[src/rtl/uart_pattern_gen.sv]
// UART test-pattern generator: walks a character range and feeds uart_tx through
// its tx_start/tx_data/tx_busy handshake in single, line or stream mode.
module uart_pattern_gen #(
  parameter int         INTERVAL_CYCLES = 25_000_000,
  parameter logic [7:0] FIRST_CHAR      = 8'h41,
  parameter logic [7:0] LAST_CHAR       = 8'h5A,
  parameter bit         APPEND_CRLF     = 1'b1,
  parameter int         CNT_WIDTH       = 16
) (
  input  logic                 clk,
  input  logic                 rst,
  input  logic                 enable,
  input  logic [1:0]           mode,
  input  logic                 tx_busy,
  output logic                 tx_start,
  output logic [7:0]           tx_data,
  output logic [CNT_WIDTH-1:0] char_count,
  output logic                 heartbeat,
  output logic                 missed
);

  localparam int            TW          = (INTERVAL_CYCLES > 2) ? $clog2(INTERVAL_CYCLES) : 1;
  localparam logic [TW-1:0] TIMER_LAST  = TW'(INTERVAL_CYCLES - 1);
  localparam logic [1:0]    MODE_SINGLE = 2'b00;
  localparam logic [1:0]    MODE_LINE   = 2'b01;
  localparam logic [1:0]    MODE_STREAM = 2'b10;
  localparam logic [7:0]    CHAR_CR     = 8'h0D;
  localparam logic [7:0]    CHAR_LF     = 8'h0A;

  typedef enum logic [1:0] {ST_IDLE, ST_START, ST_GUARD, ST_WAIT} state_t;

  state_t                 state_reg, state_next;
  logic [TW-1:0]          timer_reg;
  logic [1:0]             mode_reg, mode_next;
  logic [7:0]             ptr_reg, ptr_next, ptr_adv;
  logic [7:0]             tx_data_reg, tx_data_next;
  logic [CNT_WIDTH-1:0]   char_count_reg;
  logic                   heartbeat_reg, missed_reg;
  logic                   tick, in_range, crlf_en, line_done;

  assign tick       = enable && (timer_reg == TIMER_LAST);
  assign in_range   = (ptr_reg >= FIRST_CHAR) && (ptr_reg <= LAST_CHAR);
  assign crlf_en    = APPEND_CRLF && (mode_reg != MODE_SINGLE);
  assign line_done  = APPEND_CRLF ? (tx_data_reg == CHAR_LF) : (tx_data_reg == LAST_CHAR);

  assign tx_data    = tx_data_reg;
  assign char_count = char_count_reg;
  assign heartbeat  = heartbeat_reg;
  assign missed     = missed_reg;

  always_ff @(posedge clk or posedge rst) begin
    if (rst)
      timer_reg <= '0;
    else if (!enable || tick)
      timer_reg <= '0;
    else
      timer_reg <= timer_reg + 1'b1;
  end

  // Successor of ptr; CR/LF sit outside the character range and are only reachable
  // when framing is active for the latched mode.
  always_comb begin
    ptr_adv = ptr_reg + 8'd1;
    if (ptr_reg == LAST_CHAR)
      ptr_adv = crlf_en ? CHAR_CR : FIRST_CHAR;
    else if (!in_range)
      ptr_adv = (ptr_reg == CHAR_CR && crlf_en) ? CHAR_LF : FIRST_CHAR;
  end

  always_comb begin
    state_next   = state_reg;
    mode_next    = mode_reg;
    ptr_next     = ptr_reg;
    tx_data_next = tx_data_reg;
    tx_start     = 1'b0;
    case (state_reg)
      ST_IDLE: begin
        case (mode)
          MODE_SINGLE: if (tick) begin
            state_next   = ST_START;
            mode_next    = mode;
            ptr_next     = in_range ? ptr_reg : FIRST_CHAR;
            tx_data_next = in_range ? ptr_reg : FIRST_CHAR;
          end
          MODE_LINE: if (tick) begin
            state_next   = ST_START;
            mode_next    = mode;
            ptr_next     = FIRST_CHAR;
            tx_data_next = FIRST_CHAR;
          end
          MODE_STREAM: if (enable) begin
            state_next   = ST_START;
            mode_next    = mode;
            tx_data_next = ptr_reg;
          end
          default: ;
        endcase
      end
      ST_START: begin
        if (!tx_busy) begin
          tx_start   = 1'b1;
          ptr_next   = ptr_adv;
          state_next = ST_GUARD;
        end
      end
      // uart_tx may not have raised tx_busy yet in the cycle after the pulse.
      ST_GUARD: state_next = ST_WAIT;
      ST_WAIT: begin
        if (!tx_busy) begin
          state_next = ST_IDLE;
          if ((mode_reg == MODE_LINE && !line_done && enable) ||
              (mode_reg == MODE_STREAM && enable)) begin
            state_next   = ST_START;
            tx_data_next = ptr_reg;
          end
        end
      end
      default: state_next = ST_IDLE;
    endcase
  end

  always_ff @(posedge clk or posedge rst) begin
    if (rst) begin
      state_reg      <= ST_IDLE;
      mode_reg       <= MODE_SINGLE;
      ptr_reg        <= FIRST_CHAR;
      tx_data_reg    <= FIRST_CHAR;
      char_count_reg <= '0;
      heartbeat_reg  <= 1'b0;
      missed_reg     <= 1'b0;
    end else begin
      state_reg   <= state_next;
      mode_reg    <= mode_next;
      ptr_reg     <= ptr_next;
      tx_data_reg <= tx_data_next;
      if (tx_start)
        char_count_reg <= char_count_reg + 1'b1;
      if (tick)
        heartbeat_reg <= ~heartbeat_reg;
      // Line and stream runs outlast a tick by design, so only single mode flags drops.
      if (tick && state_reg != ST_IDLE && mode_reg == MODE_SINGLE)
        missed_reg <= 1'b1;
    end
  end

endmodule

[config.mk]
export PLATFORM = asap7
export DESIGN_NAME = uart_pattern_gen
export DESIGN_NICKNAME = d
export VERILOG_FILES = /design/src/rtl/uart_pattern_gen.sv
export SDC_FILE = /design/constraint.sdc
export NUM_CORES = 1
export LEC_CHECK = 0
export BUFFER_PORTS_ARGS = -buffer_cell BUFx2_ASAP7_75t_R
export CORE_MARGIN = 1.5
export CORE_UTILIZATION = 54
export CORNER = BC
export CTS_CLUSTER_DIAMETER = 15
export CTS_CLUSTER_SIZE = 25
export DETAILED_ROUTE_END_ITERATION = 10
export GPL_TIMING_DRIVEN = 1
export PLACE_DENSITY_LB_ADDON = 0.15
export SLEW_MARGIN = 20
export SYNTH_ARGS = -nofsm -noshare
export SYNTH_HDL_FRONTEND = slang
export SYNTH_SLANG_ARGS = --single-unit
[constraint.sdc]
# times in ps, capacitances in fF
create_clock -name clk -period 340 [get_ports clk]
set_input_delay 34 -clock clk [delete_from_list [all_inputs] [get_ports clk]]
set_output_delay 34 -clock clk [all_outputs]
set_load 0.5 [all_outputs]
# Word level (Yosys, flattened, before mapping)
# Cells that the tools add are included.
# word_totals
ff_bits	63
inputBits	6
word_cells	90
out_inout_bits	27
# op_classes
magnitude_cmp	2
addsub	3
mux	28
n_bitwise	1
eq_ne	23
reduce_logical	25
# op_table
op	n
$mux W8	9
$pmux W8 S2	3
$add A25 B1 Y25 const B	1
$eq A25 B25 Y1 const B	1
$mux W25	1
$pmux W8 S3	1
$add A16 B1 Y16 const B	1
$eq A8 B4 Y1 const B	2
$mux W7	2
$mux W2	6
$ne A3 B3 Y1 const B	4
$reduce_and A5 Y1	2
$reduce_bool A2 Y1	5
$add A8 B1 Y8 const B	1
$eq A2 B2 Y1 const B	4
$eq A8 B7 Y1 const B	1
$ge A8 B7 Y1 const B	1
$le A8 B7 Y1 const B	1
$logic_and A1 B1 Y1	8
$ne A2 B2 Y1 const B	4
$pmux W2 S2	2
$pmux W2 S4	1
$reduce_and A7 Y1	1
$eq A2 B1 Y1 const B	3
11 further kinds	17

# Depth between registers and ports, before layout
# Gate-level depths: netlist of the first run.
# logic_depth
word_depth	8
ltp_mapped	7
mapped_depth_nobuf	6

# Worst setup path after synthesis of the first run
# OpenSTA, ideal clock, no wires.
# synth_path
path_type	flip-flop to flip-flop
startpoint	reg timer_reg[0]
endpoint	reg timer_reg[24]
t_required_ps	325.4
period_less_slack_ps	262.5
n_path_buf	1
setup_time_ps	14.6
stages_incl_launch_ff	8
setup_slack_ps	77.5
arrival_ps	247.8
path_cell_list	DFFASRHQNx1 -> OR5x1 -> OR5x1 -> BUFx2 -> OR4x1 -> OR3x1 -> XOR2x2 -> AND2x2
# synth_between
elab_chain_cells	4
word_cells_on_any_way	5
classes_between	add/sub: 1; eq/ne: 1; mux: 1; reduce/logical: 2
# synth_lines
item	line	text
start, declared	33	logic [TW-1:0] timer_reg;
start signal, assigned	57	timer_reg <= timer_reg + 1'b1;
branches (longest 3 deep; another with $add A25 B1 Y25)	--	
$mux W25 (*)	54	else if (!enable || tick)
# Every way passes the cells marked *.
# A chain may end at the register's enable or synchronous reset.

# Final worst setup path of the first run
# layout_path
startpoint	reg timer_reg[0]
endpoint	reg tx_data_reg[4] (netlist: tx_data[4])
# layout_between
elab_chain_cells	4
word_cells_on_any_way	5
classes_between	eq/ne: 3; reduce/logical: 2
# layout_lines
item	line	text
$eq A25 B25 Y1 (*)	41	assign tick = enable && (timer_reg == TIMER_LAST);
$logic_and A1 B1 Y1 (*)	41	
$ne A3 B3 Y1 (no source line)	--	
$reduce_and A7 Y1 (no source line) (*)	--	
end signal, assigned	135	tx_data_reg <= tx_data_next;
end, declared	36	logic [7:0] tx_data_reg, tx_data_next;
# Every way passes the cells marked *; elsewhere a longest branch is shown, timed or not.

==> flow_summary.toml, run 1 <==
[sta]
drv_slew = 0
hold_viol = 0
setup_viol = 0
worstMarginPinSlew_ps = 156.6
worst_slack_ps = 59.23
slew_headroom_pct = 51.07
fin_worst_skew_ps = 4.642
rsz0062_at_grt = "no"
period_share_pct = 82.58
period_needed_ps = 280.8
tns_ps = 0
max_freq_mhz = 3562

[yosys]
synth-compound-area-share_pct = 12.43
yosysTopAreaCell = "DFFASRHQNx1"
synth_comb_area_leader = "simple AND/OR/NAND/NOR gates"
ys_warn_count = 1
synth-xor-area-share_pct = 7.984
yosys-top-cells-area = "DFFASRHQNx1 48%, XNOR2x2 5.2%, AND3x1 4.7%, NAND2x1 4.5%, INVx1 3.9%"
ys_seq_area_share_pct = 48.03
synth_flop_cell = "DFFASRHQNx1"
synth_common_cells = "59 x DFFASRHQNx1, 42 x INVx1, 25 x AND3x1"
synth-seq-cells = 59
yosysMostFrequentCell = "DFFASRHQNx1"
synthArstFlopShare_pct = 100.0
syn_avg_cell_area_um2 = 0.1464
synth_area_um2 = 46.57
yosys.area.top_type_share_pct = 48.03
synth-simple-area-share_pct = 25.02
ys_types = 33
synthAdderAreaFrac_pct = 0
synth_cells = 318

[clock_tree]
cts-root-buf = "BUFx2"
clk_latency_ps = 47
cts.clk_slew.worst_paths_ps = 26
cts.htree.levels = 3
cts_sinks = 59
clockBufferDepth = 2
postCtsSetupRepairBufs = 0
cts_hold_buf = 0
cts_buffers = 9
tritoncts = "done"
cts_resized = 0

[grt]
grt_pass1_wl_um = 1336
grt.total_usage_pct = 6.693
overflow = 0
grt_max_degree = 25
grt_pass1_vias = 2922

[detailed_routing]
first_pass_iters = 2
drt_wl_total_um = 810
wl_per_cell_um = 1.695
routed-wl-m3_um = 407
drc_errors = 0
wl_m4_um = 71
ant_nets = 0
drt_iter0_drc = 92
viasPerCell = 6.598
vias = 3154
wl_m2_um = 302

[place]
io_buffers = 30
dp_slack_ps = 65.22
hpwl_um = 623.1
gp_congestion = 0.5305

[layout]
multi_input_area_um2 = 21.16
ff_latch_area_um2 = 22.37
n_fill_cell = 457
fin_nets = 413
n_antenna_cell = 0
drive_above_1_share_pct = 25.49
fin_util_pct = 65.71
area_growth_pct = 16.09
largest_register_ffs = 25

[critical_path]
r2r_slack_ps = 59
worstPathMaxFanout = 13
worstSetupPathType = "reg -> reg"
critical_path.top_delay_family = "simple AND/OR/NAND/NOR gates"
crit_slowest_cell = "OR5x1"
crit_arrival_ps = 315
startpoint_type = "flop"
end_kind = "flop"
cp.buffers_inverters = 0
path_cells = "OR5x1 -> OR2x2 -> OR5x1 -> AOI22x1 -> AND4x1 -> AO21x1"
cp.required_ps = 374
slowest_delay_ps = 63
critPathMostFrequentCell = "OR5x1"

[die]
die_h_um = 12.29
die_w_um = 12.29
fp-row-count = 33
pin_count = 33
core_um2 = 82.27
start_util_pct = 56.60
die-area_um2 = 150.9

[status]
status = "completed"

[pwr]
power.density_nw_per_um2 = 15290
p_leak_uw = 0.02537
max-vdd-ir-drop_uv = 5052

[job]
drv_cap = 0

[min_path]
hp-class = "in -> reg"
[per-stage QoR]
| stage | cells | total power [uW] | hold slack [ps] | cell area, um2 |
|---|---|---|---|---|
| finish | 478 | 826.8 | 5.316 | 54.06 |
| global route | 478 | 857.9 | 3.060 | 54.06 |
| CTS | 478 | 829.4 | 4.736 | 54.06 |
| detailed placement | 462 | 651.8 | 37.54 | 52.40 |
| global placement | 462 | 647.5 | 37.47 | 52.40 |
| floorplan | 377 | 598.6 | 35.92 | 49.15 |
[final timing paths]
check | from | end | cells past startpoint
max | timer_reg[0]$_DFF_PP0_ | tx_data[4]$_DFFE_PP0P_ | 6
min | tx_busy | state_reg[0]$_DFFE_PP0P_ | 2
max reg2reg | timer_reg[0]$_DFF_PP0_ | tx_data[4]$_DFFE_PP0P_ | 6
min reg2reg | missed$_DFFE_PP0P_ | missed$_DFFE_PP0P_ | 1
max in group asynchronous | rst | timer_reg[13]$_DFF_PP0_ | 3
min in group asynchronous | rst | char_count[15]$_DFFE_PP0P_ | 2
[routing by layer]
layer  global-route usage, %  up-vias  part of all wire, %
M3                     13.39      172                   50
M1                         -     1192                    -
M7                         0        -                    0
M2                     15.01     1760                   37
M4                     1.772       30                  8.8
M5                     2.560        0                  3.6
M6                         0        0                    0
[cell usage in the layout (no fill, tap or decap)]
cell and n:
INVx4 1, BUFx12 1, OAI21x1 13, INVx5 3
AO21x1 13, AND3x1 25, OAI22x1 1, BUFx2 39
XOR2x2 6, AND5x1 3, TIELOx1 2, AND2x2 13
AO22x1 3, AO221x1 2, XNOR2x2 15, OA211x2 2
DFFASRHQNx1 59, AOI211x1 1, INVx1 42, XNOR2x1 2
AND4x1 7, TIEHIx1 59, AOI21x1 4, BUFx3 2
AO32x1 2, OA21x2 6, OR2x2 12, OR5x1 8
OA22x2 2, OR3x1 21, CKINVDCx5p33 1, INVx3 2
NOR2x1 6, NAND2x1 24, AOI22x1 2, OR4x1 8
[final cells by class]
class,count,share of cell area (%)
Clock inverter,6,1.429
Inverter,43,3.560
Multi-Input combinational cell,201,39.13
Tie cell,61,4.935
Timing Repair Buffer,32,4.369
Tap cell,66,3.560
Clock buffer,10,1.645
Sequential cell,59,41.37
[cell families after synthesis]
kind of cell    count (synthesis)
compound gates                 51
simple gates                  127
other cells                     2
buf+inv                        56
xor+xnor                       23
flops                          59
[power breakdown]
part / leakage [uW] / switching, uW / total (uW) / internal [uW]
Clock: 0.00106 / 114 / 183 / 68.8
Combinational: 0.0177 / 146 / 310 / 164
Sequential: 0.00657 / 66.6 / 334 / 268
Total: 0.0254 / 326 / 827 / 501
Note: power is estimated with default switching activity, not from simulation.
==> inputs of run 2 (changes only) <==
==> constraint.sdc (replaced) <==
# times in ps, capacitances in fF
create_clock -name clk -period 290 [get_ports clk]
set_input_delay 29 -clock clk [delete_from_list [all_inputs] [get_ports clk]]
set_output_delay 29 -clock clk [all_outputs]
set_load 0.5 [all_outputs]
==> flow_summary.toml, run 2 (synthesized netlist as in run 1, its figures left out) <==
[layout]
area_growth_pct = 17.50
largest_register_ffs = 25
drive_above_1_share_pct = 26.56
final_area_um2 = 54.72
fin_nets = 419
layout_common_cells = "59 x DFFASRHQNx1, 59 x TIEHIx1, 42 x INVx1, 42 x BUFx2, 25 x AND3x1"
n_fill_cell = 440
n_antenna_cell = 0

[clock_tree]
cts_resized = 0
cts_buffers = 9
clockBufferDepth = 2
cts_sinks = 59
cts.htree.levels = 3
cts-root-buf = "BUFx2"
cts.clk_slew.worst_paths_ps = 21
tritoncts = "done"
clk_latency_ps = 45

[sta]
max_freq_mhz = 3737
fin_worst_skew_ps = 4.001
setup_viol = 0
period_share_pct = 92.27
slew_headroom_pct = 77.67
period_needed_ps = 267.6
worstMarginPinSlew_ps = 71.45
rsz0062_at_grt = "no"
hold_viol = 0
tns_ps = 0
drv_slew = 0

[grt]
overflow = 0
grt_pass1_wl_um = 1325
grt_max_degree = 43
grt.total_usage_pct = 6.644
grt_pass1_vias = 3000

[detailed_routing]
wl_m2_um = 289
drt_iter0_drc = 60
wl_m4_um = 69
wl_per_cell_um = 1.632
viasPerCell = 6.519
first_pass_iters = 4
drc_errors = 0
drt_wl_total_um = 790
ant_nets = 0
routed-wl-m3_um = 404
vias = 3155

[critical_path]
crit_slowest_cell = "DFFASRHQNx1"
critPathMostFrequentCell = "OR5x1"
cp.required_ps = 322
path_cells = "OR5x1 -> OR2x2 -> OR5x1 -> AOI22x1 -> AND4x1 -> AO21x1"
startpoint_type = "flop"
slowest_delay_ps = 56
worstSetupPathType = "reg -> reg"
worstPathMaxFanout = 9
end_kind = "flop"
crit_arrival_ps = 299

[job]
drv_cap = 0

[min_path]
hp-class = "in -> reg"

[die]
die-area_um2 = 150.9
fp-row-count = 33
core_um2 = 82.27
start_util_pct = 56.60
pin_count = 33
die_w_um = 12.29
die_h_um = 12.29

[pwr]
p_leak_uw = 0.02629
power_frac_comb_pct = 38.0
pwr-share-seq_pct = 37.4
power.density_nw_per_um2 = 18470
p_sw_uw = 364.3
max-vdd-ir-drop_uv = 5610
p_sw_share_pct = 36.05
p_int_uw = 646.3
power_frac_clock_pct = 24.7

[place]
placed_cell_area_um2 = 52.81
gp_congestion = 0.5293
hpwl_um = 604.3
io_buffers = 30

[status]
status = "completed"
[run 2: cell types whose count changed in the layout (fill, tap and decap cells not counted), sizes merged]
cell / previous run / this run
BUF: 42 / 52
INV: 48 / 45
CKINVDC: 1 / 0
[run 2: worst paths after layout]
check	startpoint	slack [ps]	end	depth (start not counted)
max	timer_reg[0]$_DFF_PP0_	22	tx_data[1]$_DFFE_PP0P_	6
min	tx_busy	3	state_reg[0]$_DFFE_PP0P_	2
max reg2reg	timer_reg[0]$_DFF_PP0_	22	tx_data[1]$_DFFE_PP0P_	6
min reg2reg	missed$_DFFE_PP0P_	38	missed$_DFFE_PP0P_	1
max in group asynchronous	rst	237	ptr_reg[6]$_DFFE_PP1P_	4
min in group asynchronous	rst	14	char_count[15]$_DFFE_PP0P_	4
[run 2: timing repair]
| item | in CTS | in global routing |
|---|---|---|
| hold buffers | 0 | 2 |
| endpoints found under the hold margin | 0 | 2 |
| setup buffers | 0 | 0 |
[run 2: final cells by class]
type                    count  area, um2  share of cell area [%]
well taps                  66      1.925                   3.517
flip-flops and latches     59      22.37                   40.87
inverters                  43      1.925                   3.517
clock buffers              14      1.604                   2.931
multi-input cells         201      21.16                   38.66
repair buffers             38      2.916                   5.329
tie cells                  61      2.668                   4.876
clock inverters             2     0.1604                  0.2931
[run 2: per-layer routing]
layer  up-vias  track usage, %  part of all wire, %
M1        1205               -                    -
M2        1748           14.35                   37
M3         164           13.73                   51
M4          38           1.905                  8.7
M5           0           2.424                  3.4
M6           0               0                    0
M7           -               0                    0
[run 2: stage by stage]
| step | setup WS, ps | instances | utilization, % | hold WS, ps | total power [uW] |
|---|---|---|---|---|---|
| final | 22.41 | 484 | 66.51 | 3.013 | 1011 |
| after global routing | 13.66 | 484 | 66.51 | 0.5146 | 1048 |
| after CTS | 21.48 | 482 | 66.33 | 1.717 | 1013 |
| after detailed placement | 26.54 | 466 | 64.19 | 38.07 | 769.9 |
| after global placement | 30.07 | 466 | 64.19 | 37.44 | 765.6 |
| after floorplan | 27.54 | 377 | - | 30.95 | 701.8 |
[run 2: power groups by stage]
stage | sequential, uW | clock [uW] | combinational, uW
after floorplan | 355 | 0 | 346
after CTS | 378 | 250 | 385
after global routing | 383 | 261 | 404
after global placement | 385 | 0 | 380
final | 378 | 249 | 384
after detailed placement | 386 | 0 | 384
[run 2: worst max-delay path, delay by kind of cell, from the launching register on]
family	cells	cell delay (ps)
simple gates	4	149
flops	1	56
compound gates	2	46
==> inputs of run 3 (changes only) <==
--- a/config.mk
+++ b/config.mk
@@ -14,6 +14,7 @@
 export DETAILED_ROUTE_END_ITERATION = 10
 export GPL_TIMING_DRIVEN = 1
 export PLACE_DENSITY_LB_ADDON = 0.15
+export RECOVER_POWER = 50
 export SLEW_MARGIN = 20
 export SYNTH_ARGS = -nofsm -noshare
 export SYNTH_HDL_FRONTEND = slang
==> flow_summary.toml, run 3 (synthesized netlist as in run 1, its figures left out) <==
[status]
status = "completed"

[critical_path]
worstPathMaxFanout = 9
slowest_delay_ps = 56
r2r_start = "timer_reg[0]$_DFF_PP0_"
cp.buffers_inverters = 0
end_kind = "flop"
worst-r2r-cell-count = 6
cp.required_ps = 322
startpoint_type = "flop"
r2r-end = "tx_data[1]$_DFFE_PP0P_"
worstSetupPathType = "reg -> reg"
path_cells = "OR5x1 -> OR2x2 -> OR5x1 -> AOI22x1 -> AND4x1 -> AO21x1"
critPathMostFrequentCell = "OR5x1"
crit_slowest_cell = "DFFASRHQNx1"
crit_arrival_ps = 300
r2r_slack_ps = 22
critical_path.top_delay_family = "simple AND/OR/NAND/NOR gates"

[sta]
slew_headroom_pct = 57.42
max_freq_mhz = 3737
period_share_pct = 92.27
fin_hold_ws_ps = 3.129
worstMarginPinSlew_ps = 136.3
setup_viol = 0
fin_worst_skew_ps = 4.001
period_needed_ps = 267.6
tns_ps = 0
rsz0062_at_grt = "no"
drv_slew = 0
hold_viol = 0

[clock_tree]
cts_sinks = 59
cts_resized = 0
cts_hold_buf = 0
cts.htree.levels = 3
cts-root-buf = "BUFx2"
tritoncts = "done"
postCtsSetupRepairBufs = 0
clk_latency_ps = 45
clockBufferDepth = 2
cts.clk_slew.worst_paths_ps = 21
cts_buffers = 9

[min_path]
min_from = "mode[0]"
min_to = "mode_reg[0]$_DFFE_PP0P_"
hp-class = "in -> reg"
hold_path_depth = 2

[die]
die_w_um = 12.29
core_um2 = 82.27
die-area_um2 = 150.9
die_h_um = 12.29
pin_count = 33
fp-row-count = 33
start_util_pct = 56.60

[grt]
grt.total_usage_pct = 6.644
grt_pass1_vias = 3000
grt_pass1_wl_um = 1325
grt_max_degree = 43
overflow = 0

[layout]
ff_latch_area_um2 = 22.37
drive_above_1_share_pct = 26.56
largest_register_ffs = 25
n_fill_cell = 443
fin_nets = 419
area_growth_pct = 17.25
final_area_um2 = 54.60
multi_input_area_um2 = 21.16
layout_common_cells = "59 x DFFASRHQNx1, 59 x TIEHIx1, 46 x BUFx2"
n_antenna_cell = 0

[detailed_routing]
drt_iter0_drc = 60
vias = 3166
wl_m2_um = 295
wl_per_cell_um = 1.632
wl_m4_um = 66
top_layer_used = "M5"
first_pass_iters = 4
viasPerCell = 6.541
drt_wl_total_um = 790
ant_nets = 0
routed-wl-m3_um = 402
drc_errors = 0

[place]
io_buffers = 30
placed_cell_area_um2 = 52.81
hpwl_um = 604.3
gp_congestion = 0.5293

[job]
drv_cap = 0

[pwr]
power.density_nw_per_um2 = 18470
max-vdd-ir-drop_uv = 5407
p_leak_uw = 0.02614
==> run 3: changes by cell type in the layout (fill, tap and decap cells not counted) <==
cell	before	now
BUFx6f	1	0
BUFx3	5	2
BUFx2	42	46
==> run 3: report_power, final <==
| group | internal (uW) | total, uW | leakage [uW] | switching [uW] |
|---|---|---|---|---|
| Combinational | 196 | 381 | 0.0182 | 185 |
| Clock | 134 | 250 | 0.00139 | 116 |
| Sequential | 314 | 378 | 0.00657 | 64.0 |
==> run 3: area by class of cell <==
| cell class | count | share of cell area (%) |
|---|---|---|
| Multi-Input combinational cell | 201 | 38.75 |
| Tie cell | 61 | 4.887 |
| Sequential cell | 59 | 40.96 |
| Clock buffer | 14 | 2.937 |
| Inverter | 43 | 3.525 |
| Timing Repair Buffer | 38 | 5.127 |
| Clock inverter | 2 | 0.2937 |
| Tap cell | 66 | 3.525 |
==> run 3: routing by layer <==
| layer | vias to the layer above | global-route usage, % |
|---|---|---|
| M1 | 1204 | - |
| M6 | 0 | 0 |
| M4 | 38 | 1.905 |
| M2 | 1759 | 14.35 |
| M5 | 0 | 2.424 |
| M3 | 165 | 13.73 |
| M7 | - | 0 |
==> run 3: per-stage QoR <==
step                      util (%)  power [uW]  cells  worst slack, ps
final                        66.37        1008    484            22.40
after detailed placement     64.19       769.9    466            26.54
after floorplan                  -       701.8    377            27.54
after global routing         66.37        1045    484            13.66
after CTS                    66.33        1013    482            21.48
after global placement       64.19       765.6    466            30.07
==> run 3: how the worst max path moves through the flow <==
stage | startpoint | endpoint | slack (ps) | cells past startpoint
global placement | timer_reg[0]$_DFF_PP0_ | tx_data[4]$_DFFE_PP0P_ | 30 | 6
CTS | timer_reg[0]$_DFF_PP0_ | tx_data[1]$_DFFE_PP0P_ | 21 | 6
floorplan | timer_reg[0]$_DFF_PP0_ | timer_reg[24]$_DFF_PP0_ | 28 | 7
finish | timer_reg[0]$_DFF_PP0_ | tx_data[1]$_DFFE_PP0P_ | 22 | 6
detailed placement | timer_reg[0]$_DFF_PP0_ | tx_data[1]$_DFFE_PP0P_ | 27 | 6
global route | timer_reg[0]$_DFF_PP0_ | tx_data[1]$_DFFE_PP0P_ | 14 | 6
